--- config.mk ---
export PLATFORM = asap7
export DESIGN_NAME = fir_decimator
export DESIGN_NICKNAME = d
export VERILOG_FILES = /design/src/rtl/fir_pkg.sv /design/src/rtl/sync_fifo.sv /design/src/rtl/fir_decimator.sv
export SDC_FILE = /design/constraint.sdc
export NUM_CORES = 1
export LEC_CHECK = 0
export BUFFER_PORTS_ARGS = -buffer_cell BUFx2_ASAP7_75t_R
export CAP_MARGIN = 5
export CORE_UTILIZATION = 55
export CORNER = BC
export CTS_BUF_LIST = BUFx8_ASAP7_75t_R BUFx16f_ASAP7_75t_R
export CTS_CLUSTER_SIZE = 25
export DETAILED_ROUTE_END_ITERATION = 16
export PLACE_DENSITY = 0.77
export SLEW_MARGIN = 40
export SYNTH_ARGS = -nofsm -noshare
export SYNTH_HDL_FRONTEND = slang
export SYNTH_HIERARCHICAL = 1
export SYNTH_MINIMUM_KEEP_SIZE = 0
export SYNTH_SLANG_ARGS = --single-unit
--- constraint.sdc ---
# times in ps, capacitances in fF
create_clock -name CLK -period 310 [get_ports CLK]
set_input_delay 46.5 -clock CLK [delete_from_list [all_inputs] [get_ports CLK]]
set_output_delay 46.5 -clock CLK [all_outputs]
set_load 2 [all_outputs]
--- src/rtl/fir_pkg.sv ---
// Shared widths, limits and default parameters for the decimating FIR back end.
// Also provides the 18-bit to 8-bit saturating clip used by the scaler.
package fir_pkg;
  localparam int FIR_SUM_W = 17;
  localparam int SUM_W     = FIR_SUM_W + 1;
  localparam int OUT_W     = 8;
  localparam int SAT_MAX   = 255;
  localparam int DECIM_DEF = 4;
  localparam int SHIFT_DEF = 9;
  localparam int DEPTH_DEF = 4;
  localparam int PHASE_W   = 4;

  function automatic logic [OUT_W-1:0] clip(input logic [SUM_W-1:0] v);
    return (v > SUM_W'(SAT_MAX)) ? OUT_W'(SAT_MAX) : v[OUT_W-1:0];
  endfunction
endpackage

--- src/rtl/sync_fifo.sv ---
// Synchronous FIFO with registered head: a push is visible one cycle later, never same-cycle.
// Pushes into a full FIFO are refused unless a pop happens on the same edge.
module sync_fifo
  import fir_pkg::*;
#(
  parameter int W     = OUT_W,
  parameter int DEPTH = DEPTH_DEF
) (
  input  logic         i_clk,
  input  logic         i_rst,
  input  logic         i_push,
  input  logic [W-1:0] i_dat,
  input  logic         i_pop,
  output logic [W-1:0] o_dat,
  output logic         o_empty,
  output logic         o_full
);
  localparam int AW = $clog2(DEPTH);
  localparam int CW = AW + 1;

  logic [W-1:0]  r_mem [DEPTH];
  logic [AW-1:0] r_rd;
  logic [AW-1:0] r_wr;
  logic [CW-1:0] r_cnt;
  logic [W-1:0]  r_head;

  logic          w_pop;
  logic          w_push;
  logic [AW-1:0] w_rd_nxt;
  logic [CW-1:0] w_cnt_nxt;
  logic [W-1:0]  w_head_nxt;

  assign o_empty  = (r_cnt == '0);
  assign o_full   = (r_cnt == CW'(DEPTH));
  assign w_pop    = i_pop && !o_empty;
  assign w_push   = i_push && (!o_full || w_pop);
  assign w_rd_nxt = r_rd + AW'(w_pop);
  assign o_dat    = r_head;

  always_comb begin
    w_cnt_nxt = r_cnt;
    if (w_push && !w_pop)
      w_cnt_nxt = r_cnt + CW'(1);
    else if (!w_push && w_pop)
      w_cnt_nxt = r_cnt - CW'(1);
  end

  // The head register must pick up the incoming word when it becomes the sole entry.
  always_comb begin
    w_head_nxt = r_mem[w_rd_nxt];
    if (w_push && (r_wr == w_rd_nxt))
      w_head_nxt = i_dat;
    if (w_cnt_nxt == '0)
      w_head_nxt = '0;
  end

  always_ff @(posedge i_clk) begin
    if (i_rst) begin
      r_rd   <= '0;
      r_wr   <= '0;
      r_cnt  <= '0;
      r_head <= '0;
    end else begin
      if (w_push)
        r_wr <= r_wr + AW'(1);
      r_rd   <= w_rd_nxt;
      r_cnt  <= w_cnt_nxt;
      r_head <= w_head_nxt;
    end
  end

  always_ff @(posedge i_clk) begin
    if (w_push)
      r_mem[r_wr] <= i_dat;
  end
endmodule

--- src/rtl/fir_decimator.sv ---
// Keeps every DECIM-th valid FIR sum, rounds/scales/saturates it to 8 bits, queues it in a FIFO.
// Two cycles from kept sample to OUT_VALID; a full FIFO without a pop drops the sample and sets OVERFLOW.
module fir_decimator
  import fir_pkg::*;
#(
  parameter int DECIM = DECIM_DEF,
  parameter int SHIFT = SHIFT_DEF,
  parameter int DEPTH = DEPTH_DEF
) (
  input  logic                 CLK,
  input  logic                 RST,
  input  logic                 IN_VALID,
  input  logic [FIR_SUM_W-1:0] FIR_SUM,
  output logic [OUT_W-1:0]     OUT_DATA,
  output logic                 OUT_VALID,
  input  logic                 OUT_READY,
  output logic                 OVERFLOW,
  output logic [7:0]           SAT_CNT
);
  localparam logic [PHASE_W-1:0] PH_LAST = PHASE_W'(DECIM - 1);
  localparam logic [SUM_W-1:0]   RND     = SUM_W'(1) << (SHIFT - 1);

  logic [PHASE_W-1:0] r_phase;
  logic               r_s1_vld;
  logic [OUT_W-1:0]   r_s1_dat;
  logic               r_ovf;
  logic [7:0]         r_sat_cnt;

  logic               w_keep;
  logic               w_sat;
  logic               w_empty;
  logic               w_full;
  logic               w_pop;
  logic [SUM_W-1:0]   w_rounded;
  logic [SUM_W-1:0]   w_scaled;

  assign w_keep    = IN_VALID && (r_phase == '0);
  // 18-bit sum cannot wrap: 2^17-1 plus at most 2^8 still fits.
  assign w_rounded = {1'b0, FIR_SUM} + RND;
  assign w_scaled  = w_rounded >> SHIFT;
  assign w_sat     = w_scaled > SUM_W'(SAT_MAX);
  assign w_pop     = OUT_VALID && OUT_READY;
  assign OUT_VALID = !w_empty;
  assign OVERFLOW  = r_ovf;
  assign SAT_CNT   = r_sat_cnt;

  always_ff @(posedge CLK) begin
    if (RST) begin
      r_phase   <= '0;
      r_s1_vld  <= 1'b0;
      r_s1_dat  <= '0;
      r_ovf     <= 1'b0;
      r_sat_cnt <= '0;
    end else begin
      if (IN_VALID)
        r_phase <= (r_phase == PH_LAST) ? '0 : r_phase + PHASE_W'(1);
      r_s1_vld <= w_keep;
      if (w_keep)
        r_s1_dat <= clip(w_scaled);
      if (w_keep && w_sat && (r_sat_cnt != 8'(SAT_MAX)))
        r_sat_cnt <= r_sat_cnt + 8'd1;
      if (r_s1_vld && w_full && !w_pop)
        r_ovf <= 1'b1;
    end
  end

  sync_fifo #(
    .W     (OUT_W),
    .DEPTH (DEPTH)
  ) u_fifo (
    .i_clk   (CLK),
    .i_rst   (RST),
    .i_push  (r_s1_vld),
    .i_dat   (r_s1_dat),
    .i_pop   (w_pop),
    .o_dat   (OUT_DATA),
    .o_empty (w_empty),
    .o_full  (w_full)
  );
endmodule

== Word-level counts from Yosys, hierarchy flattened ==
Memory sizes are Yosys's and may differ from the RTL's. A register that Yosys moved wholly into a read port is not among the register bits.
Cells that the tools add are included.

* Add/sub/neg operators: 7
* Order comparisons: 1
* Equal/unequal tests: 3
* Multiplexer cells: 6
* Reduce and logical (&&, ||, !) cells: 20

{| class="wikitable"
|+ Operators by type and width
! kind !! count
|-
| $add A17 B9 Y18 const B || 1
|-
| $logic_and A1 B1 Y1 || 10
|-
| $gt A9 B8 Y1 const B || 1
|-
| $add A8 B1 Y8 const B || 1
|-
| $mux W8 || 1
|-
| $ne A8 B8 Y1 const B || 1
|-
| $logic_not A3 Y1 || 2
|-
| $mux W3 || 2
|-
| $logic_not A1 Y1 || 5
|-
| $add A4 B1 Y4 const B || 1
|-
| $eq A4 B2 Y1 const B || 1
|-
| $logic_not A4 Y1 || 1
|-
| $mux W4 || 1
|-
| $add A3 B1 Y3 const B || 1
|-
| $eq A3 B3 Y1 const B || 1
|-
| $sub A3 B1 Y3 const B || 1
|-
| $add A2 B1 Y2 || 1
|-
| $add A2 B1 Y2 const B || 1
|-
| $mux W1 || 2
|-
| $reduce_or A2 Y1 || 1
|-
| $logic_or A1 B1 Y1 || 1
|}

* Flip-flop bits (word level): 29
* Bits in writable memories: 32
* Input bits: 21
* Memories: 1

{| class="wikitable"
|+ Memories
! name !! words !! bits a word !! rd ports !! clocked after memory_dff !! write ports !! RTL line !! text
|-
| u_fifo.r_mem || 4 || 8 || 1 || 1 || 1 || sync_fifo.sv:21 || <nowiki>logic [W-1:0] r_mem [DEPTH];</nowiki>
|}

== Longest topological paths before layout ==
Gate-level depths: netlist of the first run.

* Word-level depth: 12
* Gate-level depth with buffers: 14
* Mapped depth without buffers: 10

== Hierarchy ==
Netlist of the first run, hierarchy kept.

{| class="wikitable"
|+ By module, submodules not included
! module !! times used !! cells an instance !! area each (sq um) !! sequential area each (sq um)
|-
| sync_fifo || 1 || 261 || 33.796 || 13.705
|-
| fir_decimator || 1 || 138 || 17.992 || 6.415
|}

== Worst setup path before layout of the first run ==
No wires, ideal clock.

* Path type: flip-flop to flip-flop
* Start point: register u_fifo.r_cnt[1]
* End point: register u_fifo.r_head[1], in the netlist u_fifo/o_dat[1], read port of u_fifo.r_mem
* Arrival time: 287.0 ps
* Data required time: 294.8 ps
* Path slack: 7.8 ps
* Cell stages (with the launch flop): 15
* Path buffers: 4
* Period minus slack after synthesis: 302.2 ps
* Cells stage by stage: DFFHQNx1 NAND3x2 INVx5 INVx1 AND2x2 BUFx2 INVx2 OA21x2 BUFx2 OR3x1 AO221x1 BUFx6f BUFx12f OAI21x1 OA211x2

* Longest elaborated chain between the ends: 12

{| class="wikitable"
|+ Ends and longest elaborated chain
! element !! RTL line !! text
|-
| start: declaration || sync_fifo.sv:24 || <nowiki>logic [CW-1:0] r_cnt;</nowiki>
|-
| start signal: assignment || sync_fifo.sv:67 || <nowiki>r_cnt <= w_cnt_nxt;</nowiki>
|-
| $logic_not A3 Y1 * || sync_fifo.sv:33 || <nowiki>assign o_empty = (r_cnt == '0);</nowiki>
|-
| named net w_empty || fir_decimator.sv:31 || <nowiki>logic w_empty;</nowiki>
|-
| $logic_not A1 Y1 * || fir_decimator.sv:43 || <nowiki>assign OUT_VALID = !w_empty;</nowiki>
|-
| named net OUT_VALID || fir_decimator.sv:15 || <nowiki>output logic OUT_VALID,</nowiki>
|-
| $logic_and A1 B1 Y1 * || fir_decimator.sv:42 || <nowiki>assign w_pop = OUT_VALID && OUT_READY;</nowiki>
|-
| named net w_pop || fir_decimator.sv:33 || <nowiki>logic w_pop;</nowiki>
|-
| $logic_and A1 B1 Y1 * || sync_fifo.sv:35 || <nowiki>assign w_pop = i_pop && !o_empty;</nowiki>
|-
| $logic_or A1 B1 Y1 || sync_fifo.sv:36 || <nowiki>assign w_push = i_push && (!o_full || w_pop);</nowiki>
|-
| $logic_and A1 B1 Y1 || sync_fifo.sv:36 ||
|-
| $logic_not A1 Y1 || sync_fifo.sv:44 || <nowiki>else if (!w_push && w_pop)</nowiki>
|-
| $logic_and A1 B1 Y1 || sync_fifo.sv:44 ||
|-
| $mux W3 || sync_fifo.sv:44 ||
|-
| $mux W3 || sync_fifo.sv:42 || <nowiki>if (w_push && !w_pop)</nowiki>
|-
| $logic_not A3 Y1 || sync_fifo.sv:53 || <nowiki>if (w_cnt_nxt == '0)</nowiki>
|-
| $reduce_or A2 Y1 (no source line) || -- ||
|-
| end: declaration || sync_fifo.sv:25 || <nowiki>logic [W-1:0] r_head;</nowiki>
|}

Mark *: on every way through the listed nets, which the timed path passes. The rest lies on a longest branch.
A chain may end at the register's enable or synchronous reset.

== Worst setup path after layout of the first run ==
* Start point: register u_fifo.r_cnt[1]
* End point: register u_fifo.r_head[6], in the netlist u_fifo/o_dat[6], read port of u_fifo.r_mem

* Longest elaborated chain between the ends: 12

{| class="wikitable"
|+ Ends and longest elaborated chain
! element !! RTL line
|-
| $logic_not A3 Y1 * || sync_fifo.sv:33
|-
| named net w_empty || fir_decimator.sv:31
|-
| $logic_not A1 Y1 * || fir_decimator.sv:43
|-
| $logic_and A1 B1 Y1 * || fir_decimator.sv:42
|-
| named net w_pop || fir_decimator.sv:33
|-
| $logic_and A1 B1 Y1 * || sync_fifo.sv:35
|-
| $logic_or A1 B1 Y1 || sync_fifo.sv:36
|-
| $logic_and A1 B1 Y1 || sync_fifo.sv:36
|-
| $logic_not A1 Y1 || sync_fifo.sv:44
|-
| $logic_and A1 B1 Y1 || sync_fifo.sv:44
|-
| $mux W3 || sync_fifo.sv:44
|-
| $mux W3 || sync_fifo.sv:42
|-
| $logic_not A3 Y1 || sync_fifo.sv:53
|-
| $reduce_or A2 Y1 (no source line) || --
|}

Marked as above.

==> results of run 1 <==
[cell usage after synthesis, types with 3 or more instances]
master and n:
AND2x2 11, AND3x1 31, AND4x1 6, AO21x1 38, AO31x2 4, AOI21x1 6
AOI221x1 4, BUFx2 17, BUFx3 3, DFFHQNx1 69, INVx1 44, NAND2x1 10
NOR2x1 40, OA211x2 14, OA21x2 38, OAI21x1 16, OR2x2 4, OR3x1 11
OR4x1 4, OR5x1 3, XNOR2x2 5
[final timing paths]
| kind | endpoint | slack (ps) | cells past startpoint |
|---|---|---|---|
| max | u_fifo/o_dat[6]$_SDFF_PP0_ | 21 | 11 |
| min | SAT_CNT[7]$_SDFFE_PP0P_ | 30 | 2 |
| max reg2reg | u_fifo/o_dat[6]$_SDFF_PP0_ | 21 | 11 |
| min reg2reg | u_fifo/r_mem[3][2]$_DFFE_PP_ | 35 | 1 |
[layout by cell type (no fill, tap or decap), types with 9 or more instances in the layout]
cell type,instances
NOR2x1,40
AO21x1,38
AND2x2,11
INVx1,45
AND3x1,31
NAND2x1,10
OR3x1,11
BUFx2,30
OA21x2,38
DFFHQNx1,69
BUFx8,9
OA211x2,14
OAI21x1,16
[power breakdown]
group | total (mW) | switching, mW | internal, mW
registers | 0.443 | 0.0314 | 0.411
logic | 0.153 | 0.0654 | 0.0872
clock network | 0.302 | 0.133 | 0.169
[state kept, by name, indices dropped and copies added, names as in the netlist]
register	count
u_fifo/r_cnt	3
u_fifo/r_rd	2
u_fifo/r_mem	32
u_fifo/o_dat	8
u_fifo/r_wr	2
OVERFLOW	1
r_s1_dat	8
r_phase	4
r_s1_vld	1
SAT_CNT	8
[metrics by stage]
stage          std cells  hold slack [ps]  cell area (µm²)  total power [mW]  utilization, %
3_5_place_dp         482             34.5             54.6             0.605            59.8
5_1_grt              498             30.1             56.9             0.919            62.3
2_1_floorplan        399             33.5             51.8             0.590               -
3_3_place_gp         482             34.3             54.6             0.602            59.8
4_1_cts              498             30.3             56.9             0.900            62.3
6_report             498             29.6             56.9             0.897            62.3
[logic make-up after synthesis]
group | count (synthesis)
XOR/XNOR | 7
buffers and inverters | 69
flip-flops | 69
AND/OR/NAND/NOR | 131
AO/OA/AOI/OAI | 123
[area by class of cell]
type                            instances  area [µm²]  area share [%]
Clock buffer                           10        1.90            3.33
Clock inverter                          6       0.423           0.743
Sequential cell                        69        20.1            35.3
Tap cell                               70        2.04            3.59
Inverter                               47        2.14            3.77
Multi-Input combinational cell        261        27.6            48.5
Timing Repair Buffer                   35        2.68            4.71
[metal layers]
metal	share of wire, %	vias up	global-route usage, %
M1	-	1420	-
M2	40	1836	17.1
M3	51	104	16.5
M4	6.8	15	2.47
M5	1.5	0	2.28
M6	0	0	0
M7	0	-	0
[critical path, cell delays in order, from the launching register on]
cell	delay, ps
DFFHQNx1	53
NAND3x2	29
INVx5	9
INVx1	9
AND2x2	25
INVx2	17
OR4x2	41
NAND3x1	16
AO221x1	24
BUFx6f	20
OAI21x1	10
OA211x2	28
==> flow_metrics.env, run 1 <==
export IMPL_status="finished clean"
export IMPL_drt_iter0_markers=50
export IMPL_cts_num_sinks=69
export IMPL_core_area_um2=91.3
export IMPL_setup_slack_ps=21.3
export IMPL_area_delta_synth_final_pct=9.91
export IMPL_drv_cap=0
export IMPL_place_congestion=0.526
export IMPL_slew_headroom_pct=72.0
export IMPL_cp_max_fo=16
export IMPL_vias=3375
export IMPL_port_buffers=30
export IMPL_tritoncts="built"
export IMPL_nets=444
export IMPL_clk_pin_slew_worst_paths_ps=13
export IMPL_wl_m4_um=58
export IMPL_async_reset_ff_share_pct=0
export IMPL_root_buffer="BUFx8"
export IMPL_yosys_area_share_adder_pct=0
export IMPL_min_path_type="in2reg"
export IMPL_crit_start="u_fifo/r_cnt[1]$_SDFF_PP0_"
export IMPL_post_route_drc_count=0
export IMPL_syn_area_per_cell_um2=0.130
export IMPL_initial_core_util_pct=56.7
export IMPL_synthSimpleGateAreaFrac_pct=24.9
export IMPL_insertion_delay_ps=40
export IMPL_slew_viol_final=0
export IMPL_timing_final_crit_share_pct=93.1
export IMPL_drt_vias_per_instance=6.78
export IMPL_cts_hold_buf=0
export IMPL_cts_inserted_buffers=9
export IMPL_tightestPinTransition_ps=89.7
export IMPL_grt_pass1_wl_mm=1.42
export IMPL_syn_nets=420
export IMPL_grt_max_degree=18
export IMPL_grt_pass1_vias=3206
export IMPL_min_from="RST"
export IMPL_vdd_drop_max_mv=5.99
export IMPL_cts_resized=0
export IMPL_antenna_cells=0
export IMPL_dpl_hpwl_um=604
export IMPL_worstSetupEndpointType="flop"
export IMPL_rsz0062_at_grt="no"
export IMPL_fmax_mhz=3460
export IMPL_cts_setup_buffers=0
export IMPL_rows=35
export IMPL_track_usage_pct=7.90
export IMPL_worstSetupStartpointType="flop"
export IMPL_synthTopCellsByArea="DFFHQNx1 (39%), OA21x2 (7.5%), NOR2x1 (6.8%)"
export IMPL_synth_comb_area_leader="compound AO/OA/AOI/OAI gates"
export IMPL_r2r_start="u_fifo/r_cnt[1]$_SDFF_PP0_"
export IMPL_wl_m3_um=439
export IMPL_power_leakage_nw=36.3
export IMPL_wl_per_cell_um=1.72
export IMPL_setup_viol_count_final=0
export IMPL_fillCellCount=507
export IMPL_wl_m2_um=346
export IMPL_postSynthCellCount=399
export IMPL_finClkSkew_ps=2.45
export IMPL_htreeDepth=3
export IMPL_synth_cell_type_count=38
export IMPL_arrival_ps=327
export IMPL_synth_seq_cells=69
export IMPL_synth_largest_area_cell="DFFHQNx1"
export IMPL_dieHeight_um=11.7
export IMPL_chipWidth_um=11.7
export IMPL_dr_pass1_iters=4
export IMPL_pre_cts_ws_ps=18.9
export IMPL_boundaryPins=39
export IMPL_ys_flop_type="DFFHQNx1"
export IMPL_synth_compound_area_share_pct=26.2
export IMPL_clockBufferDepth=2
export IMPL_die_area_um2=137
export IMPL_hold_viol_final=0
export IMPL_drive_gt1_share_pct=32.7
export IMPL_criticalPathCategory="reg2reg"
export IMPL_synth_xor_xnor_area_share_pct=2.17
export IMPL_antenna_left=0
export IMPL_routed_wl_um=858
export IMPL_yosysSeqAreaShare_pct=38.9
export IMPL_synth_area_um2=51.8
export IMPL_required_ps=348
export IMPL_powerDensity_nw_per_um2=15800
export IMPL_synth_top_cell_area_share_pct=38.9
export IMPL_globalRoute_totalOverflow=0
export IMPL_fin_crit_ps=289
export IMPL_yosys_warnings=33
export IMPL_finalSetupTns_ps=0
(Power assumes the default switching activity.)
==> run 2: changes to the inputs <==
CORE_UTILIZATION = 30   (was 55)
PLACE_DENSITY = default   (was 0.77)
==> run 2 against run 1 <==
Setup slack better by 0.16 ps. Die area rose by 67%. Sequential share of layout area decreased by 0.67 points. Hold slack got worse by 0.20 ps. Register-to-register slack about the same. Combinational power is essentially flat. Cell count grew 5.4%. Final area increased by 1.9%. Critical path depth did not move. Core utilization decreased by 28 points. Non-clock buffer count is 1 higher.
==> flow_metrics.env, run 2 (synthesis results as in run 1) <==
export IMPL_globalRoute_totalOverflow=0
export IMPL_powerDensity_nw_per_um2=16000
export IMPL_tritoncts="built"
export IMPL_dpl_hpwl_um=634
export IMPL_criticalPathCategory="reg2reg"
export IMPL_grt_max_degree=18
export IMPL_root_buffer="BUFx8"
export IMPL_drt_vias_per_instance=6.43
export IMPL_initial_core_util_pct=30.6
export IMPL_postLayoutCellArea_um2=58.0
export IMPL_cp_max_fo=16
export IMPL_drt_iter0_markers=105
export IMPL_die_area_um2=229
export IMPL_routed_wl_um=914
export IMPL_power_leakage_nw=36.6
export IMPL_mostFrequentLayoutCells="DFFHQNx1 (69), INVx1 (44), NOR2x1 (40)"
export IMPL_place_congestion=0.514
export IMPL_clk_pin_slew_worst_paths_ps=12
export IMPL_antenna_cells=0
export IMPL_grt_pass1_vias=3225
export IMPL_vdd_drop_max_mv=4.28
export IMPL_fin_crit_ps=289
export IMPL_wl_per_cell_um=1.74
export IMPL_rsz0062_at_grt="no"
export IMPL_min_path_type="in2reg"
export IMPL_vias=3375
export IMPL_timing_final_crit_share_pct=93.1
export IMPL_nets=445
export IMPL_cts_resized=0
export IMPL_cts_num_sinks=69
export IMPL_cts_hold_buf=0
export IMPL_area_delta_synth_final_pct=12.0
export IMPL_chipWidth_um=15.1
export IMPL_placed_cell_area_um2=55.4
export IMPL_largest_reg_flops=32
export IMPL_antenna_left=0
export IMPL_finalSetupTns_ps=0
export IMPL_arrival_ps=327
export IMPL_core_area_um2=169
export IMPL_largest_register="u_fifo/r_mem"
export IMPL_cts_inserted_buffers=9
export IMPL_slew_headroom_pct=69.6
export IMPL_slew_viol_final=0
export IMPL_insertion_delay_ps=41
export IMPL_worstSetupEndpointType="flop"
export IMPL_final_common_cell="DFFHQNx1"
export IMPL_drive_gt1_share_pct=33.1
export IMPL_rows=48
export IMPL_required_ps=349
export IMPL_grt_pass1_wl_mm=1.53
export IMPL_clockBufferDepth=2
export IMPL_finClkSkew_ps=2.20
export IMPL_worstSetupStartpointType="flop"
export IMPL_boundaryPins=39
export IMPL_htreeDepth=3
export IMPL_drv_cap=0
export IMPL_hold_viol_final=0
export IMPL_track_usage_pct=5.18
export IMPL_fmax_mhz=3470
export IMPL_dieHeight_um=15.1
export IMPL_tightestPinTransition_ps=97.3
export IMPL_status="finished clean"
export IMPL_port_buffers=30
export IMPL_cts_setup_buffers=0
export IMPL_dr_pass1_iters=3
export IMPL_post_route_drc_count=0
export IMPL_setup_viol_count_final=0
-- run 2: cell types whose count changed in the layout (fill, tap and decap cells not counted), sizes merged --
cell,change
BUF,+3
INV,-2
-- run 2: final timing paths --
path,startpoint,to,slack (ps),cells after the start
setup / recovery,u_fifo/r_cnt[1]$_SDFF_PP0_,u_fifo/o_dat[1]$_SDFF_PP0_,21,11
hold / removal,RST,SAT_CNT[7]$_SDFFE_PP0P_,29,2
setup reg to reg,u_fifo/r_cnt[1]$_SDFF_PP0_,u_fifo/o_dat[1]$_SDFF_PP0_,21,11
hold reg to reg,u_fifo/r_mem[3][2]$_DFFE_PP_,u_fifo/r_mem[3][2]$_DFFE_PP_,35,1
-- run 2: area by class of cell --
class	instances	area (µm²)
Fill cell	770	111
Timing Repair Buffer	36	2.77
Multi-Input combinational cell	261	27.6
Clock inverter	4	0.321
Tap cell	96	2.80
Clock buffer	12	2.25
Sequential cell	69	20.1
Inverter	47	2.14
-- run 2: stage by stage --
step                      instances  hold slack [ps]  setup WS, ps  power, mW  util (%)
final                           525             29.4          21.4      0.927      34.3
after CTS                       525             28.7          23.0      0.931      34.3
after global placement          509             34.5          19.7      0.603      32.7
after floorplan                 399             33.5          7.77      0.590         -
after global routing            525             29.2          12.4      0.951      34.3
after detailed placement        509             34.5          17.4      0.605      32.7
-- run 2: critical path, cell delays in order (launching register included) --
cell and delay, ps:
DFFHQNx1 53, NAND3x2 29, INVx5 8, INVx1 8, AND2x2 24, INVx2 18
OR4x2 41, NAND3x1 16, AO221x1 24, BUFx6f 20, OAI21x1 10, OA211x2 29
-- run 2: power breakdown --
part / internal, mW / total [mW] / leakage [nW] / switching [mW]
logic: 0.0876 / 0.153 / 23.8 / 0.0651
clock network: 0.196 / 0.332 / 2.23 / 0.136
registers: 0.411 / 0.442 / 10.6 / 0.0310
total: 0.695 / 0.927 / 36.6 / 0.232
-- run 2: per-layer routing --
| metal | up-vias | GRT usage [%] | routed length (µm) |
|---|---|---|---|
| M1 | 1422 | - | - |
| M2 | 1810 | 11.5 | 387 |
| M3 | 125 | 9.86 | 431 |
| M4 | 18 | 2.55 | 77 |
| M5 | 0 | 1.46 | 17 |
| M6 | 0 | 0 | 0 |
| M7 | - | 0 | 0 |
==> run 3: changes to the inputs <==
BUFFER_PORTS_ARGS = -buffer_cell BUFx4_ASAP7_75t_R   (was -buffer_cell BUFx2_ASAP7_75t_R)
==> run 3 against run 2 <==
Flip-flop and latch count unchanged. Total power rose by 2.8%. Maximum frequency up 1.6%. Hold slack worse by 3.7 ps. Sequential power is essentially flat. Non-clock buffer count unchanged. Wire length shrank 7.0%. Global-route usage is 0.45 points lower. Register-to-register slack better by 5 ps.
==> flow_metrics.env, run 3 (synthesis results as in run 1) <==
export IMPL_status="finished clean"
export IMPL_track_usage_pct=4.72
export IMPL_cts_hold_buf=0
export IMPL_powerDensity_nw_per_um2=16100
export IMPL_cts_inserted_buffers=9
export IMPL_place_congestion=0.506
export IMPL_hold_viol_final=0
export IMPL_grt_pass1_vias=3062
export IMPL_antenna_cells=0
export IMPL_final_common_cell="DFFHQNx1"
export IMPL_boundaryPins=39
export IMPL_grt_pass1_wl_mm=1.41
export IMPL_rows=48
export IMPL_criticalPathCategory="reg2reg"
export IMPL_r2r_end="u_fifo/o_dat[0]$_SDFF_PP0_"
export IMPL_cts_setup_buffers=0
export IMPL_required_ps=349
export IMPL_min_delay_worst_endpoint="SAT_CNT[7]$_SDFFE_PP0P_"
export IMPL_drt_iter0_markers=87
export IMPL_port_buffers=30
export IMPL_cts_num_sinks=69
export IMPL_tightestPinTransition_ps=86.6
export IMPL_fmax_mhz=3520
export IMPL_fin_util_pct=35.0
export IMPL_fin_crit_ps=284
export IMPL_finalSetupTns_ps=0
export IMPL_antenna_left=0
export IMPL_dpl_hpwl_um=631
export IMPL_clockBufferDepth=2
export IMPL_setup_viol_count_final=0
export IMPL_largest_register="u_fifo/r_mem"
export IMPL_p_seq_share_pct=46.4
export IMPL_vias=3326
export IMPL_nets=445
export IMPL_p_int_mw=0.704
export IMPL_htreeDepth=3
export IMPL_rrSetupSlack_ps=26
export IMPL_drive_gt1_share_pct=33.1
export IMPL_min_from="RST"
export IMPL_wl_m4_um=69
export IMPL_timing_final_crit_share_pct=91.6
export IMPL_rsz0062_at_grt="no"
export IMPL_dieHeight_um=15.1
export IMPL_r2r_start="u_fifo/r_cnt[1]$_SDFF_PP0_"
export IMPL_clkPwrFrac_pct=37.4
export IMPL_grt_max_degree=18
export IMPL_slew_viol_final=0
export IMPL_root_buffer="BUFx8"
export IMPL_critPathMaxStageDelay_ps=53
export IMPL_holdPathStages=2
export IMPL_wl_m3_um=369
export IMPL_worstSetupEndpointType="flop"
export IMPL_path_cells="NAND3x2 > INVx5 > INVx1 > AND2x2 > INVx2 > OR4x2 > NAND3x1 > AO221x1 > BUFx3 > OAI21x1 > OA211x2"
export IMPL_cp_num_cells=11
export IMPL_power_leakage_nw=37.9
export IMPL_tritoncts="built"
export IMPL_chipWidth_um=15.1
export IMPL_power_switching_mw=0.250
export IMPL_mostFrequentLayoutCells="DFFHQNx1 (69), INVx1 (44), NOR2x1 (40)"
export IMPL_die_area_um2=229
export IMPL_largest_reg_flops=32
export IMPL_drv_cap=0
export IMPL_insertion_delay_ps=41
export IMPL_dr_pass1_iters=4
export IMPL_switching_share_pct=26.2
export IMPL_finalPower_mw=0.953
export IMPL_cts_resized=0
export IMPL_post_route_drc_count=0
export IMPL_globalRoute_totalOverflow=0
export IMPL_wl_per_cell_um=1.62
export IMPL_wl_m2_um=393
export IMPL_drt_vias_per_instance=6.34
export IMPL_clk_pin_slew_worst_paths_ps=13
export IMPL_worstSetupStartpointType="flop"
export IMPL_vdd_drop_max_mv=3.42
export IMPL_reg2reg_depth=11
export IMPL_slew_headroom_pct=72.9
export IMPL_fillCellCount=766
export IMPL_postLayoutCellArea_um2=59.2
export IMPL_arrival_ps=323
export IMPL_cp_slowest_cell="DFFHQNx1"
export IMPL_setup_slack_ps=26.1
export IMPL_routed_wl_um=850
export IMPL_min_path_type="in2reg"
export IMPL_finClkSkew_ps=2.21
export IMPL_crit_family="simple AND/OR/NAND/NOR gates"
export IMPL_core_area_um2=169
export IMPL_combPwrFrac_pct=16.1
export IMPL_cp_max_fo=16
export IMPL_crit_buf_inv=4
export IMPL_pre_cts_ws_ps=22.7
export IMPL_placed_cell_area_um2=56.3
export IMPL_area_delta_synth_final_pct=14.4
export IMPL_initial_core_util_pct=30.6
[run 3: cell types whose count changed in the layout (fill, tap and decap cells not counted), sizes merged]
cell and delta:
BUF -1, CKINVDC +1
[run 3: worst register-to-register path, delay by kind of cell, from the launching register on]
kind / cells / stage delay [ps]
simple gates: 4 / 104
compound gates: 3 / 67
buf+inv: 4 / 57
flops: 1 / 53
[run 3: how the worst max path moves through the flow]
stage                                 end                        from  slack (ps)
2_1_floorplan  u_fifo/o_dat[1]$_SDFF_PP0_  u_fifo/r_cnt[1]$_SDFF_PP0_           8
3_3_place_gp   u_fifo/o_dat[1]$_SDFF_PP0_  u_fifo/r_cnt[1]$_SDFF_PP0_          26
3_5_place_dp   u_fifo/o_dat[3]$_SDFF_PP0_  u_fifo/r_cnt[1]$_SDFF_PP0_          23
4_1_cts        u_fifo/o_dat[4]$_SDFF_PP0_  u_fifo/r_cnt[1]$_SDFF_PP0_          28
5_1_grt        u_fifo/o_dat[0]$_SDFF_PP0_  u_fifo/r_cnt[1]$_SDFF_PP0_          16
6_report       u_fifo/o_dat[0]$_SDFF_PP0_  u_fifo/r_cnt[1]$_SDFF_PP0_          26
[run 3: layer usage]
| layer | global-route usage (%) | vias up | share of wire, % |
|---|---|---|---|
| M7 | 0 | - | 0 |
| M5 | 1.55 | 0 | 2.1 |
| M3 | 8.39 | 133 | 43 |
| M4 | 2.25 | 18 | 8.1 |
| M1 | - | 1422 | - |
| M2 | 11.0 | 1753 | 46 |
| M6 | 0 | 0 | 0 |
[run 3: per-stage QoR]
| step | hold WS (ps) | std cells |
|---|---|---|
| after detailed placement | 35.4 | 509 |
| after global placement | 34.6 | 509 |
| final | 25.7 | 525 |
| after global routing | 25.5 | 525 |
| after floorplan | 33.5 | 399 |
| after CTS | 24.7 | 525 |
[run 3: layout make-up]
class | instances | area [µm²] | area share (%)
repair buffers | 36 | 3.59 | 6.05
inverters | 47 | 2.14 | 3.62
well taps | 96 | 2.80 | 4.73
clock inverters | 5 | 0.758 | 1.28
multi-input cells | 261 | 27.6 | 46.6
flip-flops and latches | 69 | 20.1 | 34.0
clock buffers | 11 | 2.22 | 3.74
[run 3: power groups by stage]
stage	Combinational [mW]	Sequential (mW)	Clock, mW
2_1_floorplan	0.141	0.449	0
3_3_place_gp	0.152	0.453	0
3_5_place_dp	0.154	0.454	0
4_1_cts	0.154	0.443	0.362
5_1_grt	0.162	0.445	0.371
6_report	0.154	0.442	0.357
